## src/rtl/fetch_ctrl.sv

```systemverilog
// Instruction-fetch sequencer: owns the PC, issues one instruction-memory read at a
// time, and hands fetched words to decode over a valid/ready handshake.
module fetch_ctrl #(
    parameter logic [31:0] RESET_PC = 32'h0000_0000
) (
    input  logic        clk,
    input  logic        reset,
    output logic        imem_req,
    output logic [31:0] imem_addr,
    input  logic        imem_rvalid,
    input  logic [31:0] imem_rdata,
    input  logic        redirect_valid,
    input  logic [31:0] redirect_pc,
    output logic        if_valid,
    input  logic        if_ready,
    output logic [31:0] if_pc,
    output logic [31:0] if_instr,
    output logic        fetch_fault,
    output logic [31:0] fetch_cnt
);

    typedef enum logic [2:0] {
        S_IDLE,
        S_FETCH,
        S_WAIT,
        S_OUT,
        S_FAULT
    } state_t;

    state_t      state;
    state_t      state_n;
    logic [31:0] pc;
    logic [31:0] pc_n;
    logic        kill;
    logic        kill_n;
    logic        valid_n;
    logic [31:0] ifpc_n;
    logic [31:0] instr_n;
    logic        fault_n;
    logic [31:0] cnt_n;

    // 32-bit add with the carry discarded, so the top word address wraps to zero.
    function automatic logic [31:0] pc_inc(input logic [31:0] a);
        return a + 32'd4;
    endfunction

    assign imem_req  = (state == S_FETCH);
    assign imem_addr = pc;

    always_comb begin
        state_n = state;
        pc_n    = pc;
        kill_n  = kill;
        valid_n = if_valid;
        ifpc_n  = if_pc;
        instr_n = if_instr;
        fault_n = fetch_fault;
        cnt_n   = fetch_cnt;

        case (state)
            S_IDLE:  state_n = S_FETCH;
            S_FETCH: state_n = S_WAIT;
            S_WAIT: begin
                if (imem_rvalid) begin
                    if (kill) begin
                        kill_n  = 1'b0;
                        state_n = S_FETCH;
                    end else begin
                        instr_n = imem_rdata;
                        ifpc_n  = pc;
                        valid_n = 1'b1;
                        pc_n    = pc_inc(pc);
                        state_n = S_OUT;
                    end
                end
            end
            S_OUT: begin
                if (if_ready) begin
                    valid_n = 1'b0;
                    cnt_n   = fetch_cnt + 32'd1;
                    state_n = S_FETCH;
                end
            end
            S_FAULT: state_n = S_FAULT;
            default: state_n = S_IDLE;
        endcase

        // Redirects override the normal step; a transfer already decided in OUT still counts.
        if (redirect_valid && (state != S_FAULT)) begin
            valid_n = 1'b0;
            instr_n = if_instr;
            if (redirect_pc[1:0] != 2'b00) begin
                state_n = S_FAULT;
                pc_n    = pc;
                kill_n  = 1'b0;
                ifpc_n  = redirect_pc;
                fault_n = 1'b1;
            end else begin
                pc_n   = redirect_pc;
                ifpc_n = if_pc;
                case (state)
                    S_FETCH: begin
                        kill_n  = 1'b1;
                        state_n = S_WAIT;
                    end
                    S_WAIT: begin
                        if (imem_rvalid) begin
                            kill_n  = 1'b0;
                            state_n = S_FETCH;
                        end else begin
                            kill_n  = 1'b1;
                            state_n = S_WAIT;
                        end
                    end
                    default: state_n = S_FETCH;
                endcase
            end
        end
    end

    always_ff @(posedge clk) begin
        if (!reset) begin
            state       <= S_IDLE;
            pc          <= RESET_PC;
            kill        <= 1'b0;
            if_valid    <= 1'b0;
            if_pc       <= 32'd0;
            if_instr    <= 32'd0;
            fetch_fault <= 1'b0;
            fetch_cnt   <= 32'd0;
        end else begin
            state       <= state_n;
            pc          <= pc_n;
            kill        <= kill_n;
            if_valid    <= valid_n;
            if_pc       <= ifpc_n;
            if_instr    <= instr_n;
            fetch_fault <= fault_n;
            fetch_cnt   <= cnt_n;
        end
    end

endmodule

```

## config.mk

```make
export PLATFORM = ihp-sg13g2
export DESIGN_NAME = fetch_ctrl
export DESIGN_NICKNAME = d
export VERILOG_FILES = /design/src/rtl/fetch_ctrl.sv
export SDC_FILE = /design/constraint.sdc
export NUM_CORES = 1
export LEC_CHECK = 0
export ABC_AREA = 1
export BUFFER_PORTS_ARGS = -buffer_cell sg13g2_buf_4
export CAP_MARGIN = 25
export CORE_MARGIN = 20
export CORE_UTILIZATION = 53
export CTS_CLUSTER_DIAMETER = 120
export CTS_CLUSTER_SIZE = 7
export DETAILED_ROUTE_END_ITERATION = 6
export PLACE_DENSITY = 0.82
export SETUP_SLACK_MARGIN = 0.3
export SYNTH_ARGS = -nofsm -noshare
export SYNTH_HDL_FRONTEND = slang
export SYNTH_SLANG_ARGS = --single-unit
```

## constraint.sdc

```tcl
create_clock -name clk -period 2.9 [get_ports clk]
set_input_delay 0.58 -clock clk [delete_from_list [all_inputs] [get_ports clk]]
set_output_delay 0.58 -clock clk [all_outputs]
set_load 0.02 [all_outputs]
```

## ihp-sg13g2_excerpts/config.mk

```make
# Excerpt of ihp-sg13g2/config.mk
# The design's config.mk overrides what is set with ?=.
export DONT_USE_CELLS += \
sg13g2_lgcp_1 \
sg13g2_sighold \
sg13g2_slgcp_1 \
sg13g2_dfrbp_2
export IO_PLACER_V ?= Metal2
export IO_PLACER_H ?= Metal3
export MIN_ROUTING_LAYER    ?= Metal2
export MAX_ROUTING_LAYER    ?= Metal5
```

## ihp-sg13g2_excerpts/tech.lef

```lef
# Excerpt of ihp-sg13g2/lef/sg13g2_tech.lef
LAYER Metal1
  TYPE ROUTING ;
  DIRECTION HORIZONTAL ;
  PITCH 0.42 ;
  WIDTH 0.16 ;
END Metal1
LAYER Metal2
  TYPE ROUTING ;
  DIRECTION VERTICAL ;
  PITCH 0.48 ;
  WIDTH 0.20 ;
END Metal2
LAYER Metal3
  TYPE ROUTING ;
  DIRECTION HORIZONTAL ;
  PITCH 0.42 ;
  WIDTH 0.20 ;
END Metal3
LAYER Metal4
  TYPE ROUTING ;
  DIRECTION VERTICAL ;
  PITCH 0.48 ;
  WIDTH 0.20 ;
END Metal4
LAYER Metal5
  TYPE ROUTING ;
  DIRECTION HORIZONTAL ;
  PITCH 0.42 ;
  WIDTH 0.20 ;
END Metal5
# Excerpt of ihp-sg13g2/lef/sg13g2_stdcell.lef
SITE CoreSite
  CLASS CORE ;
  SIZE 0.48 BY 3.78 ;
END CoreSite
```

## ihp-sg13g2_excerpts/setRC.tcl

```tcl
# Excerpt of ihp-sg13g2/setRC.tcl
# Resistance in kohm and capacitance in pF, per um of wire. Final timing uses extracted values instead.
set_layer_rc -layer Metal2 -resistance 2.53519E-03 -capacitance 1.69121E-04
set_layer_rc -layer Metal3 -resistance 1.54329E-03 -capacitance 1.82832E-04
set_layer_rc -layer Metal4 -resistance 6.31424E-04 -capacitance 1.66454E-04
set_layer_rc -layer Metal5 -resistance 6.84051E-04 -capacitance 8.57431E-05
set_wire_rc -signal -resistance 2.07259E-03 -capacitance 1.73072E-04
set_wire_rc -clock -resistance 2.48603E-03 -capacitance 1.44812E-04
```

## ihp-sg13g2_excerpts/cells.lib

```liberty
/* Parts of the Liberty data used for synthesis and timing (excerpt, values as in the source). It
   holds, for a selection of cell families, the type with the most total area after synthesis of run
   1. Some cells of the worst setup path after layout of run 1 are included. Some of that path's
   arcs have their delay table, with only the index points near the path's slews and loads.
   Everything else is left out. */
/* ihp-sg13g2/lib/sg13g2_stdcell_typ_1p20V_25C.lib */
library (sg13g2_stdcell_typ_1p20V_25C) {
  delay_model : table_lookup;
  capacitive_load_unit (1,pf);
  leakage_power_unit : "1pW";
  time_unit : "1ns";
  voltage_unit : "1V";
  nom_temperature : 25;
  nom_voltage : 1.2;
  operating_conditions (sg13g2_stdcell_typ_1p20V_25C) {
    process : 1;
    temperature : 25;
    voltage : 1.2;
  }
  lu_table_template (TIMING_DELAY_7x7ds1) {
    variable_1 : input_net_transition;
    variable_2 : total_output_net_capacitance;
  }
  cell (sg13g2_a21oi_1) {
    area : 9.072;
    cell_leakage_power : 114.477;
    pin (Y) {
      direction : "output";
      function : "!((A1*A2)+B1)";
    }
    pin (A1) {
      direction : "input";
      capacitance : 0.00301392;
    }
    pin (A2) {
      direction : "input";
      capacitance : 0.00304949;
    }
    pin (B1) {
      direction : "input";
      capacitance : 0.00287829;
    }
  }
  cell (sg13g2_buf_2) {
    area : 9.072;
    pin (X) {
      direction : "output";
      function : "A";
      timing () {
        related_pin : "A";
        timing_sense : positive_unate;
        timing_type : combinational;
        cell_rise (TIMING_DELAY_7x7ds1) {
          index_1 ("0.0966, 0.174");
          index_2 ("0.001, 0.0468, 0.078");
          values ( \
            "0.0935084, 0.164723, 0.20844", \
            "0.117733, 0.190429, 0.234213" \
          );
        }
      }
    }
    pin (A) {
      direction : "input";
      capacitance : 0.00261926;
    }
  }
  cell (sg13g2_dfrbpq_1) {
    area : 48.9888;
    cell_leakage_power : 510.516;
    pin (Q) {
      direction : "output";
      function : "IQ";
      timing () {
        related_pin : "CLK";
        timing_sense : non_unate;
        timing_type : rising_edge;
        cell_rise (TIMING_DELAY_7x7ds1) {
          index_1 ("0.0186, 0.0966, 0.174");
          index_2 ("0.0234, 0.039");
          values ( \
            "0.221556, 0.264872", \
            "0.259702, 0.303134", \
            "0.28525, 0.328671" \
          );
        }
      }
    }
    pin (CLK) {
      direction : "input";
      capacitance : 0.00276968;
    }
    pin (D) {
      direction : "input";
      capacitance : 0.00141962;
    }
    pin (RESET_B) {
      direction : "input";
      capacitance : 0.00508666;
    }
    ff (IQ,IQN) {
      clear : "RESET_B'";
      clocked_on : "CLK";
      next_state : "D";
    }
  }
  cell (sg13g2_inv_1) {
    area : 5.4432;
    cell_leakage_power : 63.0032;
    pin (Y) {
      direction : "output";
      function : "!(A)";
    }
    pin (A) {
      direction : "input";
      capacitance : 0.00286745;
    }
  }
  cell (sg13g2_nand3_1) {
    area : 9.072;
    pin (Y) {
      direction : "output";
      function : "!(A*B*C)";
      timing () {
        related_pin : "A";
        timing_sense : negative_unate;
        timing_type : combinational;
        cell_fall (TIMING_DELAY_7x7ds1) {
          index_1 ("0.0186, 0.0966");
          index_2 ("0.001, 0.0234, 0.039");
          values ( \
            "0.0439296, 0.180243, 0.273306", \
            "0.0694206, 0.217081, 0.310674" \
          );
        }
      }
    }
    pin (A) {
      direction : "input";
      capacitance : 0.00287977;
    }
    pin (B) {
      direction : "input";
      capacitance : 0.00300949;
    }
    pin (C) {
      direction : "input";
      capacitance : 0.00297917;
    }
  }
  cell (sg13g2_nand4_1) {
    area : 10.8864;
    pin (Y) {
      direction : "output";
      function : "!(A*B*C*D)";
      timing () {
        related_pin : "A";
        timing_sense : negative_unate;
        timing_type : combinational;
        cell_fall (TIMING_DELAY_7x7ds1) {
          index_1 ("0.0966, 0.174, 0.3294");
          index_2 ("0.001, 0.0234");
          values ( \
            "0.0832838, 0.269501", \
            "0.101703, 0.302745", \
            "0.128065, 0.362824" \
          );
        }
      }
      timing () {
        related_pin : "C";
        timing_sense : negative_unate;
        timing_type : combinational;
        cell_fall (TIMING_DELAY_7x7ds1) {
          index_1 ("0.0966, 0.174, 0.3294");
          index_2 ("0.001, 0.0234");
          values ( \
            "0.10484, 0.287102", \
            "0.122763, 0.31317", \
            "0.149237, 0.359991" \
          );
        }
      }
    }
    pin (A) {
      direction : "input";
      capacitance : 0.00287103;
    }
    pin (B) {
      direction : "input";
      capacitance : 0.00301034;
    }
    pin (C) {
      direction : "input";
      capacitance : 0.00302907;
    }
    pin (D) {
      direction : "input";
      capacitance : 0.00299934;
    }
  }
  cell (sg13g2_nor3_2) {
    area : 16.3296;
    pin (Y) {
      direction : "output";
      function : "!(A+B+C)";
      timing () {
        related_pin : "C";
        timing_sense : negative_unate;
        timing_type : combinational;
        cell_rise (TIMING_DELAY_7x7ds1) {
          index_1 ("0.0966, 0.174, 0.3294");
          index_2 ("0.001, 0.0468, 0.078");
          values ( \
            "0.0695274, 0.282839, 0.420789", \
            "0.0837911, 0.313448, 0.451341", \
            "0.103388, 0.372808, 0.514885" \
          );
        }
      }
    }
    pin (A) {
      direction : "input";
      capacitance : 0.00575969;
    }
    pin (B) {
      direction : "input";
      capacitance : 0.0057518;
    }
    pin (C) {
      direction : "input";
      capacitance : 0.00557185;
    }
  }
  cell (sg13g2_o21ai_1) {
    area : 9.072;
    cell_leakage_power : 126.64;
    pin (Y) {
      direction : "output";
      function : "!((A1+A2)*B1)";
    }
    pin (A1) {
      direction : "input";
      capacitance : 0.00337155;
    }
    pin (A2) {
      direction : "input";
      capacitance : 0.0033406;
    }
    pin (B1) {
      direction : "input";
      capacitance : 0.00320963;
    }
  }
}
```

After elaboration in Yosys (flattened, before gate mapping)
Index checks and enable logic that the tools add are counted.

operators by class
  add/sub/neg operators = 2
  bitwise gates (word level) = 3
  mux-type cells = 28
  reduce and logical (&&, ||, !) cells = 14
  eq/ne operators = 13

operators with widths
  kind                                                                     count
  32-bit 2-to-1 mux                                                        10
  32-bit by 1-bit adder with 32-bit output, second input constant          1
  32-bit by 3-bit adder with 32-bit output, second input constant          1
  4-bit AND reduction                                                      4
  3-bit case mux with 5 select lines                                       1
  3-bit 2-to-1 mux                                                         4
  3-bit inequality test, second input constant                             3
  1-bit 2-to-1 mux                                                         8
  2-bit inequality test, second input constant                             4
  2-bit nonzero test                                                       4
  3-bit by 2-bit equality test with 1-bit output, second input constant    2
  2-bit AND reduction                                                      3
  2-bit 2-to-1 mux                                                         2
  2-bit by 1-bit inequality test with 1-bit output, second input constant  2
  1-bit case mux with 2 select lines                                       2
  2-bit case mux with 2 select lines                                       1
  3-bit by 1-bit equality test with 1-bit output, second input constant    1
  3-bit equality test, second input constant                               1
  3-bit zero test                                                          1
  1-bit inverter                                                           3
  2-bit OR reduction                                                       1
  1-bit logical AND                                                        1

word-level totals
  logic and storage cells = 68
  bits of input ports = 69
  register bits after elaboration = 134

Depth between registers and ports, before layout
Gate-level depths: netlist of run 1.

  depth in word-level cells = 5
  mapped depth = 17
  mapped depth without buffers = 17

Worst setup path before layout of run 1
Ideal clock, no wire load.

  kind = in2reg
  start point = in if_ready
  end point = reg fetch_cnt[31]
  slack = 486 ps
  setup time = 120 ps
  data arrival time = 2295 ps
  path buffers = 0
  required time = 2780 ps
  cell stages on the path = 15
  cells stage by stage = nand2_2 > nor2_2 > nand2_2 > nor2b_2 > nand2_2 > nor3_2 > nand4_1 > nor3_2 > nand4_1 > nor3_2 > nand4_1 > nor3_2 > nand3_1 > nor2b_1 > nor2_2

on the way
  word-level cells in the longest chain between the ends = 1

RTL lines
  element                               line  text
  from (decl)                           15    input logic if_ready,
  2-bit AND reduction (no source line)  --
  to (signal assigned)                  139   fetch_cnt <= cnt_n;
  to (decl)                             19    output logic [31:0] fetch_cnt

Every way passes these cells.
A chain may end at the register's enable or synchronous reset.

Worst setup path after layout of run 1
  start point = reg pc[2], in the netlist imem_addr[2]
  end point = reg pc[31], in the netlist imem_addr[31]

on the way
  word-level cells in the longest chain between the ends = 5

RTL lines
  element                                   line  text
  from (decl)                               32    logic [31:0] pc;
  from (signal assigned)                    133   pc <= pc_n;
  32-bit by 3-bit adder with 32-bit output  44    return a + 32'd4;
  32-bit 2-to-1 mux                         65    if (kill) begin
  32-bit 2-to-1 mux                         64    if (imem_rvalid) begin
  32-bit 2-to-1 mux                         60    case (state)
  32-bit 2-to-1 mux                         89    if (redirect_valid && (state != S_FAULT)) begin

Every way passes these cells. The select of a mux whose other input is x is not followed.

Cells and area after synthesis of run 1, for the excerpt's cell types
instances and area
  library cell                   count  area of all instances (um^2)
  dfrbpq_1                       134    6564.5
  a21oi_1                        112    1016.1
  o21ai_1                        111    1007.0
  inv_1                          139    756.6
  nand4_1                        13     141.5
  nand3_1                        15     136.1
  nor3_2                         8      130.6
  types not in the excerpt (17)  287    2387.5
  all cells                      819    12139.9

Slew, load and delay along the final worst setup path of run 1
With extracted wires. A load is pins plus wire; the timer also models wire resistance, so a delay can differ from the table's value at that load.

launch
  kind = reg2reg
  clock arrival at the launching flip-flop = 0.3612 ns

arcs
  library cell  timing arc  edge in and out  wire delay to the input (ns)  input slew (ns)  load (pF)  arc delay (ns)
  dfrbpq_1      CLK to Q    rise to rise     0.0000                        0.0237           0.0287     0.2387
  nand3_1       C to Y      rise to fall     0.0002                        0.1222           0.0147     0.1767
  nor3_2        C to Y      fall to rise     0.0002                        0.1446           0.0181     0.1618
  nand4_1       D to Y      rise to fall     0.0002                        0.1563           0.0149     0.2378
  nor3_2        C to Y      fall to rise     0.0002                        0.2001           0.0091     0.1290
  nand4_1       A to Y      rise to fall     0.0001                        0.1151           0.0128     0.1874
  nor3_2        B to Y      fall to rise     0.0002                        0.1768           0.0137     0.1656
  nand4_1       C to Y      rise to fall     0.0002                        0.1307           0.0106     0.1924
  nor3_2        C to Y      fall to rise     0.0001                        0.1568           0.0087     0.1185
  nand4_1       D to Y      rise to fall     0.0001                        0.1069           0.0063     0.1539
  buf_2         A to X      fall to fall     0.0001                        0.1097           0.0168     0.1230
  nor3_2        B to Y      fall to rise     0.0003                        0.0400           0.0124     0.1227
  buf_2         A to X      rise to rise     0.0001                        0.1155           0.0147     0.1208
  nand3_1       A to Y      rise to fall     0.0002                        0.0435           0.0035     0.0678
  nand2_1       A to Y      fall to rise     0.0000                        0.0611           0.0032     0.0417
  nor2b_1       B_N to Y    rise to rise     0.0000                        0.0425           0.0036     0.0975
  nor2b_1       A to Y      rise to fall     0.0000                        0.0538           0.0030     0.0372

at the end point
  data arrival time = 2.7358 ns
  required time = 3.1464 ns
  slack = 0.4106 ns

==> flow_summary.yaml, run 1 <==
run_status:
  status: "finished, violations left"
  failed_checks: "fanout limit"
detailed_routing:
  dr_wl_metal3_um: 11810
  wl_per_cell_um: 23.67
  drc: 0
  wl_metal2_um: 16880
  first_pass_iters: 4
  wirelength_um: 29680
  vias: 6753
  ant_nets: 0
  drtIter0Drc: 437
  metal4_length_um: 975
  viasPerCell: 5.385
die:
  tapCellCount: 0
  dieArea_um2: 36610
  io_pins: 200
  die_x_um: 191.3
  dieHeight_um: 191.3
  floorplan.rows: 39
  core_area_um2: 22220
  floorplan.initialDensity_pct: 54.64
logic_synthesis:
  yosysWarnings: 1
  synth_area_leaders: "dfrbpq_1 54%, a21oi_1 8.4%, o21ai_1 8.3%"
  synth_top_area_cell: "dfrbpq_1"
  synth_most_common_cell: "inv_1"
  ys_ff_latch: 134
  yosys_most_used_dff: "dfrbpq_1"
  avgSynthCellArea_um2: 14.82
  synth_common_cells: "139 x inv_1, 134 x dfrbpq_1, 112 x a21oi_1, 111 x o21ai_1, 71 x nor2_1"
  yosysSeqAreaShare_pct: 54.07
  synth_top_area_share_pct: 54.07
  syn_area_um2: 12140
  synth_cell_type_count: 24
  synthCells: 819
final_layout:
  fin_util_pct: 80.68
  fin_nets: 1319
  nFillCells: 926
  areaGrowthSynthToFinish_pct: 47.66
  drive_gt1_share_pct: 21.93
  diodes: 0
power_and_ir_drop:
  powerDensity_nw_per_um2: 303.2
  cellLeakagePower_nw: 413.5
  vdd_ir_drop_max_uv: 4051
place:
  gp_congestion: 0.5472
  dp_hpwl_um: 23020
  io_buffers: 199
sta:
  hold_viol: 0
  drv_fanout: 1
  finClkSkew_ns: 0.006406
  worstMarginPinSlew_ns: 0.3322
  rsz0062_at_grt: "no"
  tns_ns: 0
  finalCritPeriodShare_pct: 85.84
  max_slew_margin_pct: 86.75
  maxSlewViolCount: 0
  setup_viol_count_final: 0
  period_minus_slack_ns: 2.489
  max_freq_mhz: 401.7
grt:
  track_usage_pct: 10.70
  overflow: 0
  grt_pass1_wl_um: 44810
  grt_pass1_vias: 6591
  grt_max_degree: 17
  antenna_found_initial: 0
clock_network:
  clk_path_buf_depth: 3
  root_buffer: "buf_8"
  path_clk_slew_ns: 0.02
  cts-hold-fix-buffers: 0
  clk_latency_ns: 0.37
  tritoncts: "built"
  clock_sink_count: 134
  cts_buffers: 49
  htree_levels: 5
run:
  cap_violations: 0
setup_path:
  startpoint_type: "flop"
  critical_path.max_fanout: 6
  cp.required_ns: 3.15
  end_kind: "flop"
  path_class: "reg2reg"
  rrSetupSlack_ns: 0.41
  worstPathArrival_ns: 2.74
hold_path:
  hold_path.class: "reg2reg"
## final cells by class
cell class                      instances  area (um^2)  area share, %
Inverter                              141        778.4          4.342
Clock buffer                           49         1504          8.391
Timing Repair Buffer                  292         3571          19.92
Sequential cell                       134         6568          36.64
Multi-Input combinational cell        498         4500          25.10
Clock inverter                          6        32.66         0.1822
Tie cell                              134        972.5          5.425
## repair_timing
| action | CTS | global route |
|---|---|---|
| resized for setup | 0 | 7 |
| setup endpoints to repair | 1 | 11 |
| pin swaps | 1 | 21 |
| setup buffers | 1 | 30 |
## registers in the layout, summed over array words and instances (netlist names)
name         flops
fetch_cnt       32
fetch_fault      1
kill             1
if_valid         1
state            3
imem_addr       32
if_pc           32
if_instr        32
## cell families (layout without fill, tap and decap cells)
kind of cell,Yosys count,count (layout),synth area share (%)
DFF,134,134,54.07
AOI/OAI and AO/OA,244,244,18.98
other,1,134,0.05978
and+or+nand+nor,254,254,17.79
buffers and inverters,186,488,9.102
## cell usage in the layout (no fill, tap or decap), drive strengths merged
master,instances
buf,341
inv,147
tiehi,134
dfrbpq,134
a21oi,112
o21ai,111
nor2,73
nand2,71
nor3,53
nor2b,21
nand3,15
a221oi,14
nand4,13
a22oi,6
nor4,3
nand2b,2
nand3b,2
and2,1
a21o,1
## routing by layer
metal | track usage (%) | vias up | part of all wire [%]
Metal5 | 0 | - | 0.017
Metal1 | - | 3543 | -
Metal2 | 29.37 | 3014 | 57
Metal3 | 15.02 | 194 | 40
Metal4 | 0.1479 | 2 | 3.3
## metrics by stage
step / worst slack (ns) / std cells / hold WS [ns] / power (mW) / instance area, um^2
after detailed placement: 0.1230 / 1168 / 0.2808 / 3.126 / 16120
after floorplan: 0.4857 / 952 / 0.2825 / 2.899 / 13110
after global routing: 0.2053 / 1254 / 0.2996 / 5.598 / 17930
after global placement: 0.2425 / 1168 / 0.2780 / 3.116 / 16120
after CTS: 0.3303 / 1224 / 0.2879 / 5.445 / 17660
final: 0.4106 / 1254 / 0.2857 / 5.434 / 17930
## power by group
part	switching (mW)	internal [mW]
registers	0.0411	2.61
clock network	0.679	1.64
logic	0.269	0.192
## worst paths after layout
path | endpoint | depth (start not counted) | startpoint
max reg2reg | imem_addr[31]$_SDFFE_PN0P_ | 16 | imem_addr[2]$_SDFFE_PN0P_
min | if_instr[14]$_SDFFE_PN0P_ | 2 | if_instr[14]$_SDFFE_PN0P_
max | imem_addr[31]$_SDFFE_PN0P_ | 16 | imem_addr[2]$_SDFFE_PN0P_
min reg2reg | if_instr[14]$_SDFFE_PN0P_ | 2 | if_instr[14]$_SDFFE_PN0P_
## worst max-delay path, cell delays in order, from the launching register on
cell      delay, ns
dfrbpq_1       0.24
nand3_1        0.18
nor3_2         0.16
nand4_1        0.24
nor3_2         0.13
nand4_1        0.19
nor3_2         0.17
nand4_1        0.19
nor3_2         0.12
nand4_1        0.15
buf_2          0.12
nor3_2         0.12
buf_2          0.12
nand3_1        0.07
nand2_1        0.04
nor2b_1        0.10
nor2b_1        0.04
Power figures use the tool's default switching activity.
==> run 2, diff against run 1 <==
ABC_AREA = unset   (was 1)
CORE_UTILIZATION = 54   (was 53)
CTS_BUF_LIST = sg13g2_buf_8 sg13g2_buf_16   (was unset)
==> run 2 against run 1 <==
Via count fell by 0.83%. Synthesized cell count fell by 0.49%. Flip-flop and latch count did not move. First-iteration DRC count fell by 9.4%. Global-route usage barely moved. Worst setup slack improved by 0.56 ns. Highest routed layer unchanged. Cell count fell by 3.3%. Combinational power fell by 33%. The run still ends with fanout limit unresolved. Count of clock-buffer cells in the layout did not move. Die area rose by 1.8%. Largest power group unchanged. Synthesized area rose by 4.2%. Largest cell class unchanged. Non-clock buffer count fell by 19.
==> flow_summary.yaml, run 2 <==
run_status:
  status: "finished, violations left"
  failed_checks: "fanout limit"
logic_synthesis:
  syn_area_um2: 12660
  avgSynthCellArea_um2: 15.53
  synth_cell_type_count: 34
  yosys_most_used_dff: "dfrbpq_1"
  synthCells: 815
  synth_common_cells: "156 x nand2_1, 134 x dfrbpq_1, 129 x a21oi_1, 97 x nor2_1, 50 x buf_1"
  yosysSeqAreaShare_pct: 51.87
  yosysWarnings: 1
  synth_top_area_share_pct: 51.87
  ys_ff_latch: 134
  synth_area_leaders: "dfrbpq_1 52%, a21oi_1 9.2%, nand2_1 8.9%"
  synth_most_common_cell: "nand2_1"
  synth_top_area_cell: "dfrbpq_1"
sta:
  finalCritPeriodShare_pct: 66.39
  rsz0062_at_grt: "no"
  worstMarginPinSlew_ns: 0.6507
  period_minus_slack_ns: 1.925
  tns_ns: 0
  hold_viol: 0
  max_slew_margin_pct: 74.05
  setup_viol_count_final: 0
  finClkSkew_ns: 0.008356
  drv_fanout: 1
  max_freq_mhz: 519.4
  maxSlewViolCount: 0
place:
  post_dp_cell_area_um2: 16500
  gp_congestion: 0.5666
  dp_hpwl_um: 23240
  io_buffers: 199
detailed_routing:
  first_pass_iters: 5
  wl_per_cell_um: 24.93
  ant_nets: 0
  drc: 0
  wirelength_um: 30220
  drtIter0Drc: 396
  vias: 6697
  viasPerCell: 5.526
die:
  die_x_um: 193.1
  floorplan.rows: 39
  dieArea_um2: 37280
  dieHeight_um: 193.1
  tapCellCount: 0
  io_pins: 200
  floorplan.initialDensity_pct: 56.24
  core_area_um2: 22500
final_layout:
  multi_input_area_um2: 5469
  final_cell_mix: "199 x buf_4, 156 x nand2_1, 134 x dfrbpq_1, 134 x tiehi, 129 x a21oi_1"
  regArea_um2: 6565
  nFillCells: 915
  drive_gt1_share_pct: 20.96
  diodes: 0
  fin_nets: 1277
  layout_commonest_cell: "buf_4"
  areaGrowthSynthToFinish_pct: 42.49
  fin_util_pct: 80.14
  fin_area_um2: 18030
clock_network:
  cts-hold-fix-buffers: 0
  clk_path_buf_depth: 3
  path_clk_slew_ns: 0.02
  clock_sink_count: 134
  tritoncts: "built"
  ctsResizeCount: 0
  cts_setup_buffers: 0
  cts_buffers: 49
  htree_levels: 5
  root_buffer: "buf_8"
  clk_latency_ns: 0.37
setup_path:
  critPathCapture: "imem_addr[31]$_SDFFE_PN0P_"
  reg2regPathDepth: 7
  worstPathArrival_ns: 2.17
  critPathMostFrequentCell: "nand4_1"
  critPathMaxStageDelay_ns: 0.60
  r2r_start: "imem_addr[14]$_SDFFE_PN0P_"
  rrSetupSlack_ns: 0.97
  reg2reg_to: "imem_addr[31]$_SDFFE_PN0P_"
  cp.buffers_inverters: 1
  critical_path.max_fanout: 7
  slowest_stage: "nor4_1"
  crit_path_cell_trace: "nand4_1, nor4_1, buf_1, nand4_1, a21o_1, a22oi_1, nor2_1"
  startpoint_type: "flop"
  cp.required_ns: 3.15
  cp_num_cells: 7
  startpoint: "imem_addr[14]$_SDFFE_PN0P_"
  path_class: "reg2reg"
  path_delay_family: "simple AND/OR/NAND/NOR gates"
  end_kind: "flop"
power_and_ir_drop:
  p_switching_mw: 0.8849
  cellLeakagePower_nw: 426.0
  clock_power_share_pct: 44.6
  powerDensity_nw_per_um2: 288.6
  p_int_mw: 4.318
  p_sw_share_pct: 17.01
  vdd_ir_drop_max_uv: 12100
  sequentialPowerShare_pct: 49.5
  pwr-share-comb_pct: 5.9
grt:
  overflow: 0
  track_usage_pct: 10.73
  grt_pass1_wl_um: 45690
  grt_pass1_vias: 6564
  grt_max_degree: 17
  antenna_found_initial: 0
hold_path:
  hold_path.class: "reg2reg"
run:
  cap_violations: 0
run 2: final cells by class:
cell class	count	share of cell area, %
tie cells	134	5.393
repair buffers	273	19.00
multi-input cells	604	30.33
inverters	12	0.3622
clock buffers	49	8.341
clock inverters	6	0.1811
flip-flops and latches	134	36.40
run 2: worst register-to-register path: stages (launching register included):
cell and delay [ns]:
dfrbpq_1 0.26, nand4_1 0.28, nor4_1 0.60, buf_1 0.22, nand4_1 0.16, a21o_1 0.16, a22oi_1 0.09, nor2_1 0.04
run 2: worst min path at each step:
stage	depth (start not counted)	slack (ns)	start	endpoint
global route	2	0.31	if_instr[7]$_SDFFE_PN0P_	if_instr[7]$_SDFFE_PN0P_
global placement	2	0.29	if_instr[0]$_SDFFE_PN0P_	if_instr[0]$_SDFFE_PN0P_
CTS	1	0.30	imem_addr[1]$_SDFFE_PN0P_	imem_addr[1]$_SDFFE_PN0P_
floorplan	1	0.33	imem_addr[0]$_SDFFE_PN0P_	imem_addr[0]$_SDFFE_PN0P_
finish	2	0.30	if_instr[30]$_SDFFE_PN0P_	if_instr[30]$_SDFFE_PN0P_
detailed placement	2	0.29	if_instr[30]$_SDFFE_PN0P_	if_instr[30]$_SDFFE_PN0P_
run 2: cells by family (layout without fill, tap and decap cells):
group                  after synthesis  after routing  share of synthesized area (%)
AND/OR/NAND/NOR                    368            368                          24.17
AO/OA/AOI/OAI                      204            204                          15.37
flip-flops                         134            134                          51.87
buffers and inverters               76            340                          4.860
XOR/XNOR                            32             32                          3.670
other                                1            134                        0.05735
run 2: routing by layer:
metal | global-route usage, % | up-vias | routed length (um)
Metal5 | 0 | - | 7
Metal4 | 0 | 2 | 706
Metal3 | 16.38 | 167 | 13260
Metal2 | 27.80 | 2998 | 16250
Metal1 | - | 3530 | -
run 2: metrics by stage:
stage	setup slack, ns	hold WS [ns]	total power, mW	instances
3_3_place_gp	0.8772	0.2875	2.890	1157
3_5_place_dp	0.8265	0.2943	2.894	1157
5_1_grt	0.8300	0.3098	5.347	1212
4_1_cts	0.9796	0.3013	5.211	1212
2_1_floorplan	1.292	0.3335	2.752	948
6_report	0.9746	0.3006	5.204	1212
run 2: power groups by stage:
| stage | sequential [mW] | clock, mW | combinational (mW) |
|---|---|---|---|
| after CTS | 2.57 | 2.33 | 0.303 |
| after global placement | 2.59 | 0 | 0.297 |
| after global routing | 2.58 | 2.43 | 0.338 |
| final | 2.57 | 2.32 | 0.308 |
| after floorplan | 2.60 | 0 | 0.147 |
| after detailed placement | 2.59 | 0 | 0.300 |
==> run 3, diff against run 2 <==
clock period = 1.92 ns   (was 2.9 ns; I/O delays follow)
==> run 3 against run 2 <==
Largest power group unchanged. The flow still finishes with violations (fanout limit). Critical endpoint is now fetch_cnt[31]$_SDFFE_PN0P_. Global-route usage is 0.39 points higher. Register-to-register slack worse by 0.59 ns. Via count increased by 2.0%. First-iteration DRC count down 0.51%. Highest routed layer unchanged. Maximum frequency up 25%.
==> flow_summary.yaml, run 3 (synthesis results as in run 2) <==
place:
  dp_hpwl_um: 23250
  io_buffers: 199
  dpl.cell_count: 1170
  gp_congestion: 0.5618
final_layout:
  diodes: 0
  drive_gt1_share_pct: 22.26
  fin_nets: 1296
  layout_commonest_cell: "buf_4"
  areaGrowthSynthToFinish_pct: 44.26
  instances_no_fill: 1231
  final_cell_mix: "201 x buf_4, 156 x nand2_1, 134 x dfrbpq_1, 134 x tiehi, 127 x a21oi_1"
setup_path:
  cp.required_ns: 2.16
  startpoint: "state[2]$_SDFFE_PN0P_"
  end_kind: "flop"
  reg2regPathDepth: 8
  reg2reg_to: "fetch_cnt[31]$_SDFFE_PN0P_"
  startpoint_type: "flop"
  critPathCapture: "fetch_cnt[31]$_SDFFE_PN0P_"
  worstPathArrival_ns: 1.78
  r2r_start: "state[2]$_SDFFE_PN0P_"
  critical_path.max_fanout: 8
  rrSetupSlack_ns: 0.38
  path_class: "reg2reg"
grt:
  grt_pass1_vias: 6829
  grt_max_degree: 17
  antenna_found_initial: 0
  track_usage_pct: 11.12
  grt_pass1_wl_um: 47380
  overflow: 0
sta:
  finalCritPeriodShare_pct: 79.99
  worstMarginPinSlew_ns: 0.3120
  finClkSkew_ns: 0.005634
  max_slew_margin_pct: 87.56
  hold_viol: 0
  maxSlewViolCount: 0
  period_minus_slack_ns: 1.536
  tns_ns: 0
  rsz0062_at_grt: "no"
  max_freq_mhz: 651.1
  drv_fanout: 1
  setup_viol_count_final: 0
hold_path:
  hold_depth: 3
  hold_path.class: "in2reg"
die:
  die_x_um: 193.1
  dieArea_um2: 37280
  tapCellCount: 0
  core_area_um2: 22500
  floorplan.initialDensity_pct: 56.24
  floorplan.rows: 39
  io_pins: 200
  dieHeight_um: 193.1
clock_network:
  path_clk_slew_ns: 0.02
  root_buffer: "buf_8"
  htree_levels: 5
  clk_latency_ns: 0.37
  cts_buffers: 49
  clock_sink_count: 134
  clk_path_buf_depth: 3
  tritoncts: "built"
power_and_ir_drop:
  cellLeakagePower_nw: 407.3
  powerDensity_nw_per_um2: 431.8
  power_mw: 7.882
  vdd_ir_drop_max_uv: 5445
detailed_routing:
  wirelength_um: 31200
  first_pass_iters: 6
  drc: 0
  viasPerCell: 5.548
  ant_nets: 0
  vias: 6829
  wl_per_cell_um: 25.34
  drtIter0Drc: 394
run_status:
  failed_checks: "fanout limit"
  status: "finished, violations left"
run:
  cap_violations: 0
## run 3: cell types whose count changed in the layout (fill, tap and decap cells not counted)
cell,before,now
buf_8,33,35
nor2_2,0,1
a21oi_2,1,3
a21oi_1,129,127
a21o_2,0,1
buf_1,74,77
buf_2,0,12
buf_4,199,201
nor2_1,97,96
a21o_1,11,10
## run 3: worst max-delay path, stage by stage (launching register included)
cell      delay [ns]
dfrbpq_1        0.23
buf_1           0.13
nand2b_2        0.15
or3_1           0.24
nor4_2          0.16
buf_2           0.16
nand4_1         0.15
xor2_1          0.13
nor2_1          0.06
## run 3: worst min-delay path by stage
stage / start / endpoint / slack, ns
final: imem_rdata[16] / if_instr[16]$_SDFFE_PN0P_ / 0.19
after global routing: imem_rdata[16] / if_instr[16]$_SDFFE_PN0P_ / 0.16
after CTS: imem_rdata[16] / if_instr[16]$_SDFFE_PN0P_ / 0.16
after detailed placement: if_instr[31]$_SDFFE_PN0P_ / if_instr[31]$_SDFFE_PN0P_ / 0.29
after floorplan: imem_addr[0]$_SDFFE_PN0P_ / imem_addr[0]$_SDFFE_PN0P_ / 0.33
after global placement: if_instr[22]$_SDFFE_PN0P_ / if_instr[22]$_SDFFE_PN0P_ / 0.29
## run 3: timing repair
| item | CTS | global route |
|---|---|---|
| pin swaps | 2 | 3 |
| gates resized for setup | 1 | 7 |
| hold buffers | 0 | 0 |
| setup buffers | 2 | 4 |
| endpoints found under the setup margin | 5 | 32 |
## run 3: final cells by class
type | instances | area [um^2]
inverters | 12 | 65.32
fillers | 932 | 4246
tie cells | 134 | 972.5
flip-flops and latches | 134 | 6565
repair buffers | 292 | 3632
multi-input cells | 604 | 5485
clock buffers | 49 | 1504
clock inverters | 6 | 32.66
## run 3: report_power, final
part	total, mW	switching, mW	internal [mW]
registers	3.89	0.0339	3.86
logic	0.481	0.278	0.203
clock network	3.51	1.04	2.48
## run 3: stage by stage
step	hold slack, ns	util (%)	worst slack [ns]	instance area (um^2)
finish	0.1855	81.13	0.3842	18260
global route	0.1556	81.13	0.2742	18260
CTS	0.1571	80.91	0.2913	18210
detailed placement	0.2942	73.99	0.2236	16650
global placement	0.2894	73.99	0.2746	16650
floorplan	0.3335	-	0.5080	13620
## run 3: layer usage
layer / track usage [%] / wire (um) / share of wire, %
Metal5: 0 / 13 / 0.042
Metal4: 0.1206 / 1068 / 3.4
Metal3: 16.50 / 13230 / 42
Metal2: 29.30 / 16890 / 54
